## config.mk

```make
export PLATFORM = ihp-sg13g2
export DESIGN_NAME = mips_cpu_control_fsm_flat
export DESIGN_NICKNAME = d
export VERILOG_FILES = /design/src/rtl/mips_cpu_pkg.sv /design/src/rtl/mips_cpu_control_fsm_if.sv /design/src/rtl/mips_cpu_instr_class.sv /design/src/rtl/mips_cpu_control_fsm.sv /design/src/flat_wrapper.sv
export SDC_FILE = /design/constraint.sdc
export NUM_CORES = 1
export LEC_CHECK = 0
export ABC_CLOCK_PERIOD_IN_PS = 3550
export BUFFER_PORTS_ARGS = -buffer_cell sg13g2_buf_4
export CAP_MARGIN = 15
export CELL_PAD_IN_SITES_DETAIL_PLACEMENT = 1
export CELL_PAD_IN_SITES_GLOBAL_PLACEMENT = 2
export CORE_MARGIN = 20
export CORE_UTILIZATION = 32
export DETAILED_ROUTE_END_ITERATION = 10
export PLACE_DENSITY = 0.95
export SETUP_SLACK_MARGIN = 0.4
export SLEW_MARGIN = 0
export SYNTH_ARGS = -nofsm -noshare
export SYNTH_HDL_FRONTEND = slang
export SYNTH_SLANG_ARGS = --single-unit
```

## constraint.sdc

```tcl
create_clock -name clk -period 3.55 [get_ports clk]
set_input_delay 0 -clock clk [delete_from_list [all_inputs] [get_ports clk]]
set_output_delay 0 -clock clk [all_outputs]
set_load 0.02 [all_outputs]
```

## src/rtl/mips_cpu_pkg.sv

```systemverilog
// Shared types for the MIPS multi-cycle control path.
// Opcode/funct/rt tables, FSM states, PC source and instruction class.
package mips_cpu_pkg;

  typedef enum logic [5:0] {
    OP_SPECIAL = 6'h00, OP_REGIMM = 6'h01,
    OP_J       = 6'h02, OP_JAL    = 6'h03,
    OP_BEQ     = 6'h04, OP_BNE    = 6'h05,
    OP_BLEZ    = 6'h06, OP_BGTZ   = 6'h07,
    OP_ADDI    = 6'h08, OP_ADDIU  = 6'h09,
    OP_SLTI    = 6'h0A, OP_SLTIU  = 6'h0B,
    OP_ANDI    = 6'h0C, OP_ORI    = 6'h0D,
    OP_XORI    = 6'h0E, OP_LUI    = 6'h0F,
    OP_LB      = 6'h20, OP_LH     = 6'h21,
    OP_LWL     = 6'h22, OP_LW     = 6'h23,
    OP_LBU     = 6'h24, OP_LHU    = 6'h25,
    OP_LWR     = 6'h26, OP_SB     = 6'h28,
    OP_SH      = 6'h29, OP_SW     = 6'h2B
  } op_t;

  typedef enum logic [5:0] {
    F_SLL   = 6'h00, F_SRL   = 6'h02,
    F_SRA   = 6'h03, F_SLLV  = 6'h04,
    F_SRLV  = 6'h06, F_SRAV  = 6'h07,
    F_JR    = 6'h08, F_JALR  = 6'h09,
    F_MFHI  = 6'h10, F_MTHI  = 6'h11,
    F_MFLO  = 6'h12, F_MTLO  = 6'h13,
    F_MULT  = 6'h18, F_MULTU = 6'h19,
    F_DIV   = 6'h1A, F_DIVU  = 6'h1B,
    F_ADD   = 6'h20, F_ADDU  = 6'h21,
    F_SUB   = 6'h22, F_SUBU  = 6'h23,
    F_AND   = 6'h24, F_OR    = 6'h25,
    F_XOR   = 6'h26, F_NOR   = 6'h27,
    F_SLT   = 6'h2A, F_SLTU  = 6'h2B
  } funct_t;

  typedef enum logic [4:0] {
    RT_BLTZ   = 5'h00, RT_BGEZ   = 5'h01,
    RT_BLTZAL = 5'h10, RT_BGEZAL = 5'h11
  } rt_t;

  typedef enum logic [2:0] {
    S_FETCH  = 3'd0, S_EXEC = 3'd1,
    S_MEM    = 3'd2, S_WB   = 3'd3,
    S_MULDIV = 3'd4, S_HALT = 3'd5
  } state_t;

  typedef enum logic [1:0] {
    PC_SEQ    = 2'd0, PC_BRANCH = 2'd1,
    PC_JIMM   = 2'd2, PC_REG    = 2'd3
  } pc_src_t;

  typedef enum logic [3:0] {
    CLS_ALU, CLS_LOAD, CLS_STORE,
    CLS_BRANCH, CLS_JUMP, CLS_JUMPREG,
    CLS_MULDIV, CLS_HILO_MT, CLS_HILO_MF,
    CLS_ILLEGAL
  } cls_t;

  function automatic logic is_redirect(cls_t c);
    return c inside {CLS_BRANCH, CLS_JUMP, CLS_JUMPREG};
  endfunction

endpackage

```

## src/rtl/mips_cpu_control_fsm_if.sv

```systemverilog
// Controller <-> datapath/memory signal bundle.
// master = control FSM, slave = datapath and memory side.
interface mips_cpu_control_fsm_if;
  import mips_cpu_pkg::*;

  logic [31:0] instr;
  logic        alu_cond;
  logic        jump_target_zero;
  logic        mem_waitrequest;
  logic        active;
  state_t      state;
  logic        mem_read;
  logic        mem_write;
  logic        mem_addr_sel;
  logic        ir_en;
  logic        pc_en;
  pc_src_t     pc_src;
  logic        target_capture;
  logic        reg_write;
  logic        hilo_write;
  logic        muldiv_start;
  logic        stall;
  logic        illegal;

  modport master (
    input  instr, alu_cond, jump_target_zero,
    input  mem_waitrequest,
    output active, state, mem_read, mem_write,
    output mem_addr_sel, ir_en, pc_en, pc_src,
    output target_capture, reg_write, hilo_write,
    output muldiv_start, stall, illegal
  );

  modport slave (
    output instr, alu_cond, jump_target_zero,
    output mem_waitrequest,
    input  active, state, mem_read, mem_write,
    input  mem_addr_sel, ir_en, pc_en, pc_src,
    input  target_capture, reg_write, hilo_write,
    input  muldiv_start, stall, illegal
  );

endinterface

```

## src/rtl/mips_cpu_instr_class.sv

```systemverilog
// Combinational instruction classifier.
// Maps the IR word to a control class, a link flag and a divide flag.
module mips_cpu_instr_class
  import mips_cpu_pkg::*;
(
  input  logic [31:0] instr_i,
  output cls_t        cls_o,
  output logic        link_o,
  output logic        is_div_o
);

  op_t    op;
  funct_t fn;
  rt_t    rt;
  logic   unused_fields;

  assign op = op_t'(instr_i[31:26]);
  assign fn = funct_t'(instr_i[5:0]);
  assign rt = rt_t'(instr_i[20:16]);
  assign unused_fields = ^{instr_i[25:21], instr_i[15:6]};

  // Decode opcode, then funct or rt where the opcode defers to them.
  always_comb begin
    cls_o    = CLS_ILLEGAL;
    link_o   = 1'b0;
    is_div_o = 1'b0;
    unique case (op)
      OP_SPECIAL: begin
        unique case (fn)
          F_SLL, F_SRL, F_SRA, F_SLLV, F_SRLV, F_SRAV,
          F_ADD, F_ADDU, F_SUB, F_SUBU, F_AND, F_OR,
          F_XOR, F_NOR, F_SLT, F_SLTU:
            cls_o = CLS_ALU;
          F_JR:
            cls_o = CLS_JUMPREG;
          F_JALR: begin
            cls_o  = CLS_JUMPREG;
            link_o = 1'b1;
          end
          F_MFHI, F_MFLO:
            cls_o = CLS_HILO_MF;
          F_MTHI, F_MTLO:
            cls_o = CLS_HILO_MT;
          F_MULT, F_MULTU:
            cls_o = CLS_MULDIV;
          F_DIV, F_DIVU: begin
            cls_o    = CLS_MULDIV;
            is_div_o = 1'b1;
          end
          default:
            cls_o = CLS_ILLEGAL;
        endcase
      end
      OP_REGIMM: begin
        unique case (rt)
          RT_BLTZ, RT_BGEZ:
            cls_o = CLS_BRANCH;
          RT_BLTZAL, RT_BGEZAL: begin
            cls_o  = CLS_BRANCH;
            link_o = 1'b1;
          end
          default:
            cls_o = CLS_ILLEGAL;
        endcase
      end
      OP_J:
        cls_o = CLS_JUMP;
      OP_JAL: begin
        cls_o  = CLS_JUMP;
        link_o = 1'b1;
      end
      OP_BEQ, OP_BNE, OP_BLEZ, OP_BGTZ:
        cls_o = CLS_BRANCH;
      OP_ADDI, OP_ADDIU, OP_SLTI, OP_SLTIU,
      OP_ANDI, OP_ORI, OP_XORI, OP_LUI:
        cls_o = CLS_ALU;
      OP_LB, OP_LH, OP_LWL, OP_LW,
      OP_LBU, OP_LHU, OP_LWR:
        cls_o = CLS_LOAD;
      OP_SB, OP_SH, OP_SW:
        cls_o = CLS_STORE;
      default:
        cls_o = CLS_ILLEGAL;
    endcase
  end

endmodule

```

## src/rtl/mips_cpu_control_fsm.sv

```systemverilog
// Multi-cycle control sequencer: fetch/exec/mem/wb/muldiv/halt.
// Tracks a pending redirect so it lands after the delay slot.
module mips_cpu_control_fsm
  import mips_cpu_pkg::*;
#(
  parameter int MUL_CYCLES     = 4,
  parameter int DIV_CYCLES     = 33,
  parameter bit HAS_DELAY_SLOT = 1'b1,
  parameter int CNT_W          = $clog2(DIV_CYCLES + 1)
) (
  input logic                    clk,
  input logic                    reset,
  mips_cpu_control_fsm_if.master bus
);

  localparam logic [CNT_W-1:0] MUL_LD = CNT_W'(MUL_CYCLES - 1);
  localparam logic [CNT_W-1:0] DIV_LD = CNT_W'(DIV_CYCLES - 1);

  state_t           state_q, state_d;
  logic             pend_q, pend_d;
  pc_src_t          kind_q, kind_d;
  logic             halt_q, halt_d;
  logic [CNT_W-1:0] cnt_q, cnt_d;

  cls_t    cls;
  logic    link;
  logic    is_div;
  logic    in_slot;
  logic    done;
  logic    redir;
  pc_src_t rkind;
  logic    rhalt;

  logic    mem_read, mem_write, mem_addr_sel;
  logic    ir_en, pc_en, target_capture;
  logic    reg_write, hilo_write;
  logic    muldiv_start, stall, illegal;
  pc_src_t pc_src;

  mips_cpu_instr_class u_class (
    .instr_i  (bus.instr),
    .cls_o    (cls),
    .link_o   (link),
    .is_div_o (is_div)
  );

  // Only meaningful when redirects wait one instruction.
  assign in_slot = HAS_DELAY_SLOT && pend_q;

  // State, pending redirect and stall counter registers.
  always_ff @(posedge clk or posedge reset) begin
    if (reset) begin
      state_q <= S_FETCH;
      pend_q  <= 1'b0;
      kind_q  <= PC_SEQ;
      halt_q  <= 1'b0;
      cnt_q   <= '0;
    end else begin
      state_q <= state_d;
      pend_q  <= pend_d;
      kind_q  <= kind_d;
      halt_q  <= halt_d;
      cnt_q   <= cnt_d;
    end
  end

  // Next state and per-state strobes; strobes held low in reset.
  always_comb begin
    state_d        = state_q;
    pend_d         = pend_q;
    kind_d         = kind_q;
    halt_d         = halt_q;
    cnt_d          = cnt_q;
    done           = 1'b0;
    redir          = 1'b0;
    rkind          = PC_SEQ;
    rhalt          = 1'b0;
    mem_read       = 1'b0;
    mem_write      = 1'b0;
    mem_addr_sel   = 1'b0;
    ir_en          = 1'b0;
    pc_en          = 1'b0;
    pc_src         = PC_SEQ;
    target_capture = 1'b0;
    reg_write      = 1'b0;
    hilo_write     = 1'b0;
    muldiv_start   = 1'b0;
    stall          = 1'b0;
    illegal        = 1'b0;
    if (!reset) begin
      unique case (state_q)
        S_FETCH: begin
          mem_read = 1'b1;
          if (!bus.mem_waitrequest) begin
            ir_en   = 1'b1;
            state_d = S_EXEC;
          end
        end
        S_EXEC: begin
          unique case (cls)
            CLS_ALU, CLS_HILO_MF: begin
              reg_write = 1'b1;
              done      = 1'b1;
            end
            CLS_LOAD, CLS_STORE:
              state_d = S_MEM;
            CLS_HILO_MT: begin
              hilo_write = 1'b1;
              done       = 1'b1;
            end
            CLS_MULDIV: begin
              muldiv_start = 1'b1;
              cnt_d        = is_div ? DIV_LD : MUL_LD;
              state_d      = S_MULDIV;
            end
            CLS_BRANCH: begin
              reg_write = link;
              redir     = bus.alu_cond;
              rkind     = PC_BRANCH;
              done      = 1'b1;
            end
            CLS_JUMP: begin
              reg_write = link;
              redir     = 1'b1;
              rkind     = PC_JIMM;
              done      = 1'b1;
            end
            CLS_JUMPREG: begin
              reg_write = link;
              redir     = 1'b1;
              rkind     = PC_REG;
              rhalt     = bus.jump_target_zero;
              done      = 1'b1;
            end
            default: begin
              illegal = 1'b1;
              done    = 1'b1;
            end
          endcase
          // A redirect in a delay slot is dropped; the first one wins.
          if (in_slot && is_redirect(cls)) begin
            illegal = 1'b1;
            redir   = 1'b0;
            rhalt   = 1'b0;
          end
          target_capture = redir;
        end
        S_MEM: begin
          mem_addr_sel = 1'b1;
          mem_read     = (cls == CLS_LOAD);
          mem_write    = (cls == CLS_STORE);
          if (!bus.mem_waitrequest) begin
            if (cls == CLS_LOAD) state_d = S_WB;
            else done = 1'b1;
          end
        end
        S_WB: begin
          reg_write = 1'b1;
          done      = 1'b1;
        end
        S_MULDIV: begin
          stall = 1'b1;
          if (cnt_q == '0) begin
            hilo_write = 1'b1;
            done       = 1'b1;
          end else begin
            cnt_d = cnt_q - 1'b1;
          end
        end
        S_HALT: begin
          state_d = S_HALT;
        end
        default: begin
          state_d = S_FETCH;
        end
      endcase

      if (done) begin
        pc_en   = 1'b1;
        state_d = S_FETCH;
        if (HAS_DELAY_SLOT) begin
          if (pend_q) begin
            pc_src = kind_q;
            pend_d = 1'b0;
            halt_d = 1'b0;
            if (halt_q) state_d = S_HALT;
          end
          if (redir) begin
            pend_d = 1'b1;
            kind_d = rkind;
            halt_d = rhalt;
          end
        end else if (redir) begin
          pc_src = rkind;
          if (rhalt) state_d = S_HALT;
        end
      end
    end
  end

  assign bus.active         = (state_q != S_HALT);
  assign bus.state          = state_q;
  assign bus.mem_read       = mem_read;
  assign bus.mem_write      = mem_write;
  assign bus.mem_addr_sel   = mem_addr_sel;
  assign bus.ir_en          = ir_en;
  assign bus.pc_en          = pc_en;
  assign bus.pc_src         = pc_src;
  assign bus.target_capture = target_capture;
  assign bus.reg_write      = reg_write;
  assign bus.hilo_write     = hilo_write;
  assign bus.muldiv_start   = muldiv_start;
  assign bus.stall          = stall;
  assign bus.illegal        = illegal;

endmodule
```

## src/flat_wrapper.sv

```systemverilog
// flat-port wrapper written by rule: the top's interface ports become plain ports
module mips_cpu_control_fsm_flat import mips_cpu_pkg::*;
#(
  parameter int MUL_CYCLES     = 4,
  parameter int DIV_CYCLES     = 33,
  parameter bit HAS_DELAY_SLOT = 1'b1,
  parameter int CNT_W          = $clog2(DIV_CYCLES + 1)
)
  (clk, reset, bus_instr, bus_alu_cond, bus_jump_target_zero, bus_mem_waitrequest, bus_active, bus_state, bus_mem_read, bus_mem_write, bus_mem_addr_sel, bus_ir_en, bus_pc_en, bus_pc_src, bus_target_capture, bus_reg_write, bus_hilo_write, bus_muldiv_start, bus_stall, bus_illegal);
  mips_cpu_control_fsm_if bus_i ();
  input logic clk;
  input logic reset;
  input wire logic [$bits(bus_i.instr)-1:0] bus_instr;
  input wire logic [$bits(bus_i.alu_cond)-1:0] bus_alu_cond;
  input wire logic [$bits(bus_i.jump_target_zero)-1:0] bus_jump_target_zero;
  input wire logic [$bits(bus_i.mem_waitrequest)-1:0] bus_mem_waitrequest;
  output wire logic [$bits(bus_i.active)-1:0] bus_active;
  output wire logic [$bits(bus_i.state)-1:0] bus_state;
  output wire logic [$bits(bus_i.mem_read)-1:0] bus_mem_read;
  output wire logic [$bits(bus_i.mem_write)-1:0] bus_mem_write;
  output wire logic [$bits(bus_i.mem_addr_sel)-1:0] bus_mem_addr_sel;
  output wire logic [$bits(bus_i.ir_en)-1:0] bus_ir_en;
  output wire logic [$bits(bus_i.pc_en)-1:0] bus_pc_en;
  output wire logic [$bits(bus_i.pc_src)-1:0] bus_pc_src;
  output wire logic [$bits(bus_i.target_capture)-1:0] bus_target_capture;
  output wire logic [$bits(bus_i.reg_write)-1:0] bus_reg_write;
  output wire logic [$bits(bus_i.hilo_write)-1:0] bus_hilo_write;
  output wire logic [$bits(bus_i.muldiv_start)-1:0] bus_muldiv_start;
  output wire logic [$bits(bus_i.stall)-1:0] bus_stall;
  output wire logic [$bits(bus_i.illegal)-1:0] bus_illegal;
  assign bus_i.instr = bus_instr;
  assign bus_i.alu_cond = bus_alu_cond;
  assign bus_i.jump_target_zero = bus_jump_target_zero;
  assign bus_i.mem_waitrequest = bus_mem_waitrequest;
  assign bus_active = bus_i.active;
  assign bus_state = bus_i.state;
  assign bus_mem_read = bus_i.mem_read;
  assign bus_mem_write = bus_i.mem_write;
  assign bus_mem_addr_sel = bus_i.mem_addr_sel;
  assign bus_ir_en = bus_i.ir_en;
  assign bus_pc_en = bus_i.pc_en;
  assign bus_pc_src = bus_i.pc_src;
  assign bus_target_capture = bus_i.target_capture;
  assign bus_reg_write = bus_i.reg_write;
  assign bus_hilo_write = bus_i.hilo_write;
  assign bus_muldiv_start = bus_i.muldiv_start;
  assign bus_stall = bus_i.stall;
  assign bus_illegal = bus_i.illegal;
  mips_cpu_control_fsm #(.MUL_CYCLES(MUL_CYCLES), .DIV_CYCLES(DIV_CYCLES), .HAS_DELAY_SLOT(HAS_DELAY_SLOT), .CNT_W(CNT_W)) u_core (.clk(clk), .reset(reset), .bus(bus_i));
endmodule
```

==> flow_metrics.env, run 1 <==
export IMPL_synth_seq_area_share_pct=25.5
export IMPL_crit_chain="or4_1 -> nor3_2 -> a22oi_1 -> a21oi_2 -> and2_1 -> and2_1 -> buf_4"
export IMPL_total_power_uw=623
export IMPL_cts_made_buffers=3
export IMPL_synth_comb_area_leader="simple AND/OR/NAND/NOR gates"
export IMPL_first_global_vias=1679
export IMPL_fmax_mhz=635
export IMPL_dp_hpwl_mm=5.58
export IMPL_use_metal4_pct=0
export IMPL_hp_start="reset"
export IMPL_power_internal_uw=411
export IMPL_p_seq_share_pct=47.9
export IMPL_grt_pass1_wl_mm=10.7
export IMPL_fp_dieW_um=128
export IMPL_leakage_uw=0.256
export IMPL_ir_drop_mv=2.96
export IMPL_gp_congestion=0.504
export IMPL_whs_ns=0.0178
export IMPL_cts_setup_buffers=0
export IMPL_drtIter0Drc=56
export IMPL_critPathMaxFanout=6
export IMPL_synth_top_area_cell="dfrbpq_1"
export IMPL_ctsHoldBuffers=0
export IMPL_finalCriticalPeriod_ns=1.57
export IMPL_n_fill_cell=556
export IMPL_final_net_count=287
export IMPL_slew_viol_final=0
export IMPL_ctsResizeCount=0
export IMPL_synth_mux_area_share_pct=1.45
export IMPL_synth_cell_type_count=32
export IMPL_drv_cap=0
export IMPL_cp_end_kind="output pin"
export IMPL_place_inst=245
export IMPL_ant_nets=0
export IMPL_wl_per_cell_um=27.1
export IMPL_use_metal3_pct=8.16
export IMPL_cts_tree="built"
export IMPL_synthCells=207
export IMPL_crit_start="u_core.cnt_q[0]$_DFFE_PP0P_"
export IMPL_areaGrowthSynthToFinish_pct=22.7
export IMPL_netlist_area_sq_um=2500
export IMPL_synth_commonest_cells="o21ai_1 (21), nor2_1 (18), a21oi_1 (17)"
export IMPL_fin_crit_sh_pct=44.4
export IMPL_vias=1560
export IMPL_detail_route_vias_per_cell=6.27
export IMPL_slew_headroom_pct=87.9
export IMPL_clock_sinks=13
export IMPL_yosys_top_cells_area="dfrbpq_1 (25%), o21ai_1 (7.6%), a21oi_1 (6.2%)"
export IMPL_nWellTaps=0
export IMPL_slowest_stage="or4_1"
export IMPL_wl_metal4_um=93
export IMPL_start_util_pct=34.3
export IMPL_insertion_delay_ns=0.18
export IMPL_grt_max_degree=9
export IMPL_syn_area_per_cell_sq_um=12.1
export IMPL_startpoint_type="register"
export IMPL_htreeDepth=1
export IMPL_drive_gt1_share_pct=18.9
export IMPL_worstPathArrival_ns=1.57
export IMPL_synth_compound_area_share_pct=24.6
export IMPL_routed_wl_metal3_mm=2.69
export IMPL_grt_util_all_layers_pct=5.71
export IMPL_r2r_start="u_core.cnt_q[0]$_DFFE_PP0P_"
export IMPL_cts_root_buf="buf_4"
export IMPL_rsz0062_at_grt="false"
export IMPL_max_stage_delay_ns=0.28
export IMPL_worstPathRequired_ns=3.55
export IMPL_drc=0
export IMPL_switching_share_pct=33.9
export IMPL_wirelength_metal2_mm=3.96
export IMPL_powerDensity_nw_per_um2=203
export IMPL_antenna_cells=0
export IMPL_worst_pin_slew_ns=0.304
export IMPL_ys_ff_latch=13
export IMPL_synth_top_flop_cell="dfrbpq_1"
export IMPL_drv_fanout=0
export IMPL_stdcell_count=249
export IMPL_yosys_warnings=1
export IMPL_num_rows=22
export IMPL_crit_top_cell="and2_1"
export IMPL_wirelength_mm=6.74
export IMPL_outcome="finished, final reports clean"
export IMPL_io_pins=54
export IMPL_die_area_sq_um=16500
export IMPL_synth_top_area_share_pct=25.5
export IMPL_p_sw_uw=211
export IMPL_grt_busiest_layer="Metal2"
export IMPL_p_comb_share_pct=41.5
export IMPL_skew_ns=0.00158
export IMPL_io_buffers=37
export IMPL_core_sq_um=7300
export IMPL_antenna_found_initial=0
export IMPL_die_h_um=128
export IMPL_post_route_util_pct=42.0
export IMPL_yosysMostFrequentCell="o21ai_1"
export IMPL_drt_pass1_iterations=4
export IMPL_fin_setup_tns_ns=0
export IMPL_setup_viol=0
export IMPL_grt_use_metal2_pct=15.6
export IMPL_rrSetupSlack_ns=2.09
export IMPL_hold_path_class="input port to register"
export IMPL_grt_overflow_total=0
export IMPL_worstSetupPathType="register to output pin"
export IMPL_yosys_area_share_simple_pct=41.3
export IMPL_finalHoldViolCount=0
export IMPL_synth_xor_area_share_pct=1.16
export IMPL_syn_num_nets=244
export IMPL_clk_path_buf_depth=2
export IMPL_clk_pin_slew_worst_paths_ns=0.05
export IMPL_power_share_clock_pct=10.5
==> layer usage <==
layer / part of all wire (%) / up-vias
Metal5: 0.059 / -
Metal4: 1.4 / 2
Metal3: 40 / 20
Metal2: 59 / 708
Metal1: - / 830
==> power by group through the flow <==
stage          combinational [uW]  sequential, uW  clock (uW)
3_5_place_dp                  258             302           0
6_report                      259             298        65.6
4_1_cts                       260             299        67.4
5_1_grt                       284             302        72.6
2_1_floorplan                 167             294           0
3_3_place_gp                  250             299           0
==> worst paths after layout <==
| kind | end | cells after the start |
|---|---|---|
| setup / recovery | bus_pc_src[1] | 7 |
| hold / removal | u_core.bus.state[0]$_DFFE_PP0P_ | 3 |
| setup reg to reg | u_core.cnt_q[5]$_DFFE_PP0P_ | 7 |
| hold reg to reg | u_core.cnt_q[3]$_DFFE_PP0P_ | 2 |
| max in group asynchronous | u_core.halt_q$_DFFE_PP0P_ | 4 |
| min in group asynchronous | u_core.cnt_q[5]$_DFFE_PP0P_ | 3 |
==> cell usage in the layout (no fill, tap or decap), drive strengths merged <==
cell    netlist  final
nor3         10     10
nor4          6      6
nor2         18     18
nand2        14     14
nand2b       13     13
a21oi        18     18
nand4         4      4
and4          2      2
mux2          2      2
and3          4      4
nand3b        1      1
nor2b        10     10
or2           5      5
o21ai        21     21
inv          14     15
xnor2         2      2
a22oi         5      5
buf           7     48
nand3         8      8
dfrbpq       13     13
a221oi        6      6
or4           2      2
or3           2      2
a21o          9      9
and2         11     11
==> registers in the layout, summed over array words and instances, names as in the netlist <==
signal,cells
u_core.kind_q,2
u_core.cnt_q,6
u_core.halt_q,1
u_core.bus.state,3
u_core.in_slot,1
==> cell type report <==
class	count	area [sq um]	share of cell area (%)
timing repair buffer	45	595	19.4
clock buffer	3	43.5	1.42
inverter	14	76.2	2.48
clock inverter	1	5.44	0.177
multi-input combinational	173	1710	55.8
sequential	13	637	20.7
==> per-stage QoR <==
step           area [sq um]  setup slack, ns
6_report               3070             1.98
5_1_grt                3070             1.86
4_1_cts                3070             1.96
3_5_place_dp           3020             2.14
3_3_place_gp           3020             2.19
2_1_floorplan          2500             2.29
==> logic make-up after synthesis <==
| group | Yosys count |
|---|---|
| AND/OR/NAND/NOR | 110 |
| AO/OA/AOI/OAI | 59 |
| buffers and inverters | 21 |
| flip-flops | 13 |
| XOR/XNOR | 2 |
| multiplexers | 2 |
==> worst max-delay path: cells and delay by family, from the launching register on <==
family | cells | cell delay, ns
simple gates | 4 | 0.70
flops | 1 | 0.23
buf+inv | 1 | 0.10
compound gates | 2 | 0.36
(Power assumes the default switching activity.)
==> run 2, diff against run 1 <==
- ABC_CLOCK_PERIOD_IN_PS: 3550 -> 1300
- CORE_UTILIZATION: 32 -> 27
- PLACE_DENSITY: 0.95 -> 0.88
- clock period: 3.55 -> 1.3 ns (I/O delays scaled with it)
==> run 2 against run 1 <==
  * Core utilization is 4.6 points higher
  * Cell count up 31%
  * Combinational power rose to 4.5 times the previous value
  * First-iteration DRC count up 34%
  * Clock power grew to 2.7 times the previous value
  * Register-to-register slack lost 2.1 ns
  * Hold slack improved by 0.029 ns
  * Die area up 13%
  * Via count increased by 19%
  * Non-clock buffer count grew 77
  * Critical path type is now register to register
  * Largest cell class unchanged
  * Highest routed layer is now Metal4
==> flow_metrics.env, run 2 (synthesis gave the netlist of run 1 again) <==
export IMPL_drc=0
export IMPL_layout_commonest_cell="buf_1"
export IMPL_clk_path_buf_depth=2
export IMPL_antenna_cells=0
export IMPL_wl_per_cell_um=24.3
export IMPL_total_power_uw=2170
export IMPL_rrSetupSlack_ns=0.03
export IMPL_grt_max_degree=9
export IMPL_drv_fanout=0
export IMPL_pre_cts_ws_ns=0.0348
export IMPL_htreeDepth=1
export IMPL_stdcell_count=326
export IMPL_skew_ns=0.00639
export IMPL_core_sq_um=8710
export IMPL_top_register="u_core.cnt_q"
export IMPL_worstSetupPathType="register to register"
export IMPL_antenna_found_initial=0
export IMPL_detail_route_vias_per_cell=5.70
export IMPL_grt_util_all_layers_pct=5.60
export IMPL_power_internal_uw=1460
export IMPL_clk_pin_slew_worst_paths_ns=0.05
export IMPL_drtIter0Drc=75
export IMPL_p_seq_share_pct=37.9
export IMPL_slew_headroom_pct=87.4
export IMPL_reg2reg_to="u_core.cnt_q[2]$_DFFE_PP0P_"
export IMPL_final_net_count=364
export IMPL_largest_reg_flops=6
export IMPL_worst_slack_ns=0.0337
export IMPL_insertion_delay_ns=0.18
export IMPL_power_share_clock_pct=8.1
export IMPL_setup_viol=0
export IMPL_fin_area_sq_um=4060
export IMPL_cp_end_kind="register"
export IMPL_critPathMaxFanout=6
export IMPL_worst_pin_slew_ns=0.317
export IMPL_drt_pass1_iterations=4
export IMPL_wirelength_mm=7.93
export IMPL_dp_hpwl_mm=5.61
export IMPL_num_rows=24
export IMPL_first_global_vias=1865
export IMPL_switching_share_pct=32.7
export IMPL_p_sw_uw=710
export IMPL_worstPathRequired_ns=1.36
export IMPL_clock_sinks=13
export IMPL_hold_path_class="input port to register"
export IMPL_gp_congestion=0.535
export IMPL_p_comb_share_pct=54.0
export IMPL_drv_cap=0
export IMPL_grt_overflow_total=0
export IMPL_cts_made_buffers=3
export IMPL_areaGrowthSynthToFinish_pct=62.1
export IMPL_io_pins=54
export IMPL_critPathCapture="u_core.cnt_q[2]$_DFFE_PP0P_"
export IMPL_grt_pass1_wl_mm=11.8
export IMPL_die_h_um=136
export IMPL_r2r_start="u_core.cnt_q[0]$_DFFE_PP0P_"
export IMPL_drive_gt1_share_pct=32.5
export IMPL_worstHoldPathCells=3
export IMPL_cts_tree="built"
export IMPL_io_buffers=37
export IMPL_fin_crit_sh_pct=97.4
export IMPL_start_util_pct=28.7
export IMPL_slew_viol_final=0
export IMPL_ctsHoldBuffers=0
export IMPL_powerDensity_nw_per_um2=534
export IMPL_worstPathArrival_ns=1.32
export IMPL_fp_dieW_um=136
export IMPL_cts_root_buf="buf_4"
export IMPL_leakage_uw=0.284
export IMPL_r2r_cells=9
export IMPL_die_area_sq_um=18600
export IMPL_vias=1858
export IMPL_layout_common_cells="buf_1 (63), buf_4 (27), o21ai_1 (21)"
export IMPL_finalCriticalPeriod_ns=1.27
export IMPL_nWellTaps=0
export IMPL_fmax_mhz=790
export IMPL_ir_drop_mv=5.08
export IMPL_rsz0062_at_grt="true"
export IMPL_finalHoldViolCount=0
export IMPL_ant_nets=0
export IMPL_crit_start="u_core.cnt_q[0]$_DFFE_PP0P_"
export IMPL_postPlaceCellArea_sq_um=3160
export IMPL_outcome="finished, final reports clean"
export IMPL_place_inst=259
export IMPL_startpoint_type="register"
[run 2: how the worst min path moves through the flow]
stage / start / endpoint / slack [ns]
final: reset / u_core.bus.state[0]$_DFFE_PP0P_ / 0.05
after CTS: reset / u_core.bus.state[0]$_DFFE_PP0P_ / 0.02
after global placement: reset / u_core.bus.state[0]$_DFFE_PP0P_ / 0.20
after detailed placement: bus_mem_waitrequest / bus_ir_en / 0.20
after global routing: reset / u_core.bus.state[0]$_DFFE_PP0P_ / 0.04
after floorplan: bus_mem_waitrequest / bus_ir_en / 0.06
[run 2: stage by stage]
stage / hold WS, ns / setup TNS [ns] / util, %
floorplan: 0.0645 / 0 / -
CTS: 0.0162 / 0 / 43.8
global placement: 0.196 / 0 / 36.2
global route: 0.0446 / -0.103 / 46.6
detailed placement: 0.203 / 0 / 36.2
finish: 0.0465 / 0 / 46.6
[run 2: area by class of cell]
cell class,count,area (sq um)
clock inverter,1,5.44
fill,670,4650
inverter,14,81.6
multi-input combinational,173,1850
clock buffer,3,43.5
timing repair buffer,122,1430
sequential,13,646
[run 2: critical path, cell delays in order, from the launching register on]
cell and delay (ns):
dfrbpq_1 0.19, or4_1 0.23, nor3_2 0.11, buf_2 0.12, nor3_2 0.03, o21ai_1 0.15, buf_2 0.15, buf_2 0.09
nand2_2 0.04, o21ai_1 0.03
[run 2: power groups by stage]
stage | logic [uW] | registers [uW] | clock network (uW)
3_5_place_dp | 721 | 827 | 0
5_1_grt | 1260 | 832 | 191
3_3_place_gp | 708 | 821 | 0
4_1_cts | 987 | 815 | 180
2_1_floorplan | 486 | 814 | 0
6_report | 1170 | 821 | 175
[run 2: metal layers]
| layer | wire (um) | GRT usage, % | share of wire, % |
|---|---|---|---|
| Metal5 | 0 | 0 | 0 |
| Metal4 | 157 | 0 | 2.0 |
| Metal2 | 4540 | 15.1 | 57 |
| Metal3 | 3230 | 8.16 | 41 |
[run 2: timing repair]
item / CTS / global route
resized for setup: 43 / 24
pin swaps: 24 / 19
setup endpoints to repair: 26 / 26
endpoints found under the hold margin: 0 / 0
setup buffers: 46 / 17
cloned: 0 / 0
==> run 3, diff against run 2 <==
- ABC_CLOCK_PERIOD_IN_PS: 1300 -> 1510
- CORE_UTILIZATION: 27 -> 32
- PLACE_DENSITY: 0.88 -> 0.95
- clock period: 1.3 -> 1.51 ns (I/O delays scaled with it)
==> run 3 against run 2 <==
  * Design area is 15% lower
  * Highest routed layer unchanged
  * Combinational power down 35%
  * Clock skew decreased by 0.00065 ns
  * Flip-flop and latch count did not move
==> flow_metrics.env, run 3 (synthesis gave the netlist of run 1 again) <==
export IMPL_outcome="finished, final reports clean"
export IMPL_power_internal_uw=1080
export IMPL_wirelength_metal2_mm=3.97
export IMPL_start_util_pct=34.3
export IMPL_ctsHoldBuffers=0
export IMPL_die_area_sq_um=16500
export IMPL_die_h_um=128
export IMPL_layout_common_cells="buf_4 (39), buf_1 (32), o21ai_1 (21)"
export IMPL_cts_made_buffers=3
export IMPL_p_sw_uw=538
export IMPL_stdcell_count=283
export IMPL_power_share_clock_pct=9.0
export IMPL_clock_sinks=13
export IMPL_layout_commonest_cell="buf_4"
export IMPL_drt_pass1_iterations=4
export IMPL_rrSetupSlack_ns=0.24
export IMPL_worstPathArrival_ns=1.33
export IMPL_fp_dieW_um=128
export IMPL_final_net_count=321
export IMPL_finalCriticalPeriod_ns=1.27
export IMPL_postPlaceCellArea_sq_um=3060
export IMPL_top_register="u_core.cnt_q"
export IMPL_htreeDepth=1
export IMPL_drc=0
export IMPL_routed_wl_metal3_mm=2.90
export IMPL_worstSetupPathType="register to register"
export IMPL_first_global_vias=1786
export IMPL_hold_path_class="input port to register"
export IMPL_wl_metal4_um=65
export IMPL_slew_viol_final=0
export IMPL_startpoint_type="register"
export IMPL_gp_congestion=0.509
export IMPL_worstHoldPathCells=4
export IMPL_rsz0062_at_grt="true"
export IMPL_worst_slack_ns=0.239
export IMPL_switching_share_pct=33.3
export IMPL_antenna_found_initial=0
export IMPL_hp_start="bus_instr[1]"
export IMPL_fin_setup_tns_ns=0
export IMPL_p_seq_share_pct=43.6
export IMPL_worst_pin_slew_ns=0.296
export IMPL_grt_util_all_layers_pct=5.71
export IMPL_grt_max_degree=9
export IMPL_cp_num_buf_inv=2
export IMPL_core_sq_um=7300
export IMPL_skew_ns=0.00575
export IMPL_pre_cts_ws_ns=0.186
export IMPL_ir_drop_mv=2.34
export IMPL_areaGrowthSynthToFinish_pct=37.3
export IMPL_max_stage_delay_ns=0.22
export IMPL_top_layer_used="Metal4"
export IMPL_fin_crit_sh_pct=84.2
export IMPL_vias=1734
export IMPL_drtIter0Drc=114
export IMPL_dp_hpwl_mm=5.24
export IMPL_slew_headroom_pct=88.2
export IMPL_reg2reg_to="u_core.cnt_q[5]$_DFFE_PP0P_"
export IMPL_io_pins=54
export IMPL_worstPathRequired_ns=1.57
export IMPL_finalHoldViolCount=0
export IMPL_critical_path_top_delay_family="simple AND/OR/NAND/NOR gates"
export IMPL_nWellTaps=0
export IMPL_drv_cap=0
export IMPL_largest_reg_flops=6
export IMPL_hold_end="u_core.cnt_q[5]$_DFFE_PP0P_"
export IMPL_detail_route_vias_per_cell=6.13
export IMPL_wl_per_cell_um=24.5
export IMPL_clk_pin_slew_worst_paths_ns=0.05
export IMPL_num_rows=22
export IMPL_grt_overflow_total=0
export IMPL_fin_area_sq_um=3440
export IMPL_leakage_uw=0.233
export IMPL_io_buffers=37
export IMPL_slowest_stage="or4_1"
export IMPL_crit_chain="or4_1 -> nor3_2 -> buf_2 -> nor3_2 -> o21ai_1 -> buf_2 -> a21o_1 -> a21o_1"
export IMPL_cp_end_kind="register"
export IMPL_drv_fanout=0
export IMPL_fmax_mhz=787
export IMPL_ant_nets=0
export IMPL_grt_pass1_wl_mm=10.9
export IMPL_setup_viol=0
export IMPL_drive_gt1_share_pct=27.2
export IMPL_powerDensity_nw_per_um2=470
export IMPL_cts_tree="built"
export IMPL_critPathMaxFanout=4
export IMPL_cts_root_buf="buf_4"
export IMPL_insertion_delay_ns=0.17
export IMPL_p_comb_share_pct=47.4
export IMPL_r2r_start="u_core.cnt_q[3]$_DFFE_PP0P_"
export IMPL_place_inst=249
export IMPL_r2r_cells=8
export IMPL_antenna_cells=0
export IMPL_whs_ns=0.130
export IMPL_clk_path_buf_depth=2
export IMPL_wirelength_mm=6.94
run 3: worst max path at each step:
stage,to,cells past startpoint,slack (ns),start
6_report,u_core.cnt_q[5]$_DFFE_PP0P_,8,0.24,u_core.cnt_q[3]$_DFFE_PP0P_
5_1_grt,bus_pc_src[0],7,0.19,u_core.cnt_q[3]$_DFFE_PP0P_
4_1_cts,bus_pc_src[0],7,0.27,u_core.cnt_q[3]$_DFFE_PP0P_
3_5_place_dp,u_core.kind_q[0]$_DFFE_PP0P_,7,0.19,bus_instr[29]
3_3_place_gp,bus_pc_src[0],7,0.22,u_core.cnt_q[3]$_DFFE_PP0P_
2_1_floorplan,u_core.halt_q$_DFFE_PP0P_,6,0.34,u_core.cnt_q[3]$_DFFE_PP0P_
run 3: layout make-up:
type / instances / area, sq um
multi-input combinational: 173 / 1780
clock inverter: 1 / 5.44
clock buffer: 3 / 43.5
fill: 555 / 3870
timing repair buffer: 79 / 884
inverter: 14 / 78.0
sequential: 13 / 650
run 3: through the flow:
stage | util, % | power, uW
floorplan | - | 1110
global placement | 42.0 | 1290
detailed placement | 42.0 | 1300
CTS | 46.3 | 1570
global route | 47.0 | 1710
finish | 47.0 | 1610
run 3: power groups by stage:
| stage | Sequential (uW) | Clock, uW | Combinational [uW] |
|---|---|---|---|
| 2_1_floorplan | 700 | 0 | 414 |
| 3_5_place_dp | 715 | 0 | 588 |
| 5_1_grt | 712 | 163 | 832 |
| 6_report | 704 | 145 | 765 |
| 3_3_place_gp | 712 | 0 | 579 |
| 4_1_cts | 701 | 150 | 723 |
run 3: repair_timing:
| action | 4_1_cts | 5_1_grt |
|---|---|---|
| setup buffers | 26 | 4 |
| pin swaps | 13 | 4 |
| resized for setup | 20 | 5 |
| setup endpoints to repair | 20 | 23 |
run 3: worst register-to-register path: stages, from the launching register on:
cell and delay [ns]:
dfrbpq_2 0.19, or4_1 0.22, nor3_2 0.13, buf_2 0.14
nor3_2 0.04, o21ai_1 0.13, buf_2 0.13, a21o_1 0.08
a21o_1 0.10
run 3: metal layers:
metal | track usage (%) | vias up
Metal4 | 0 | 0
Metal2 | 15.4 | 815
Metal1 | - | 904
Metal5 | 0 | -
Metal3 | 8.36 | 15
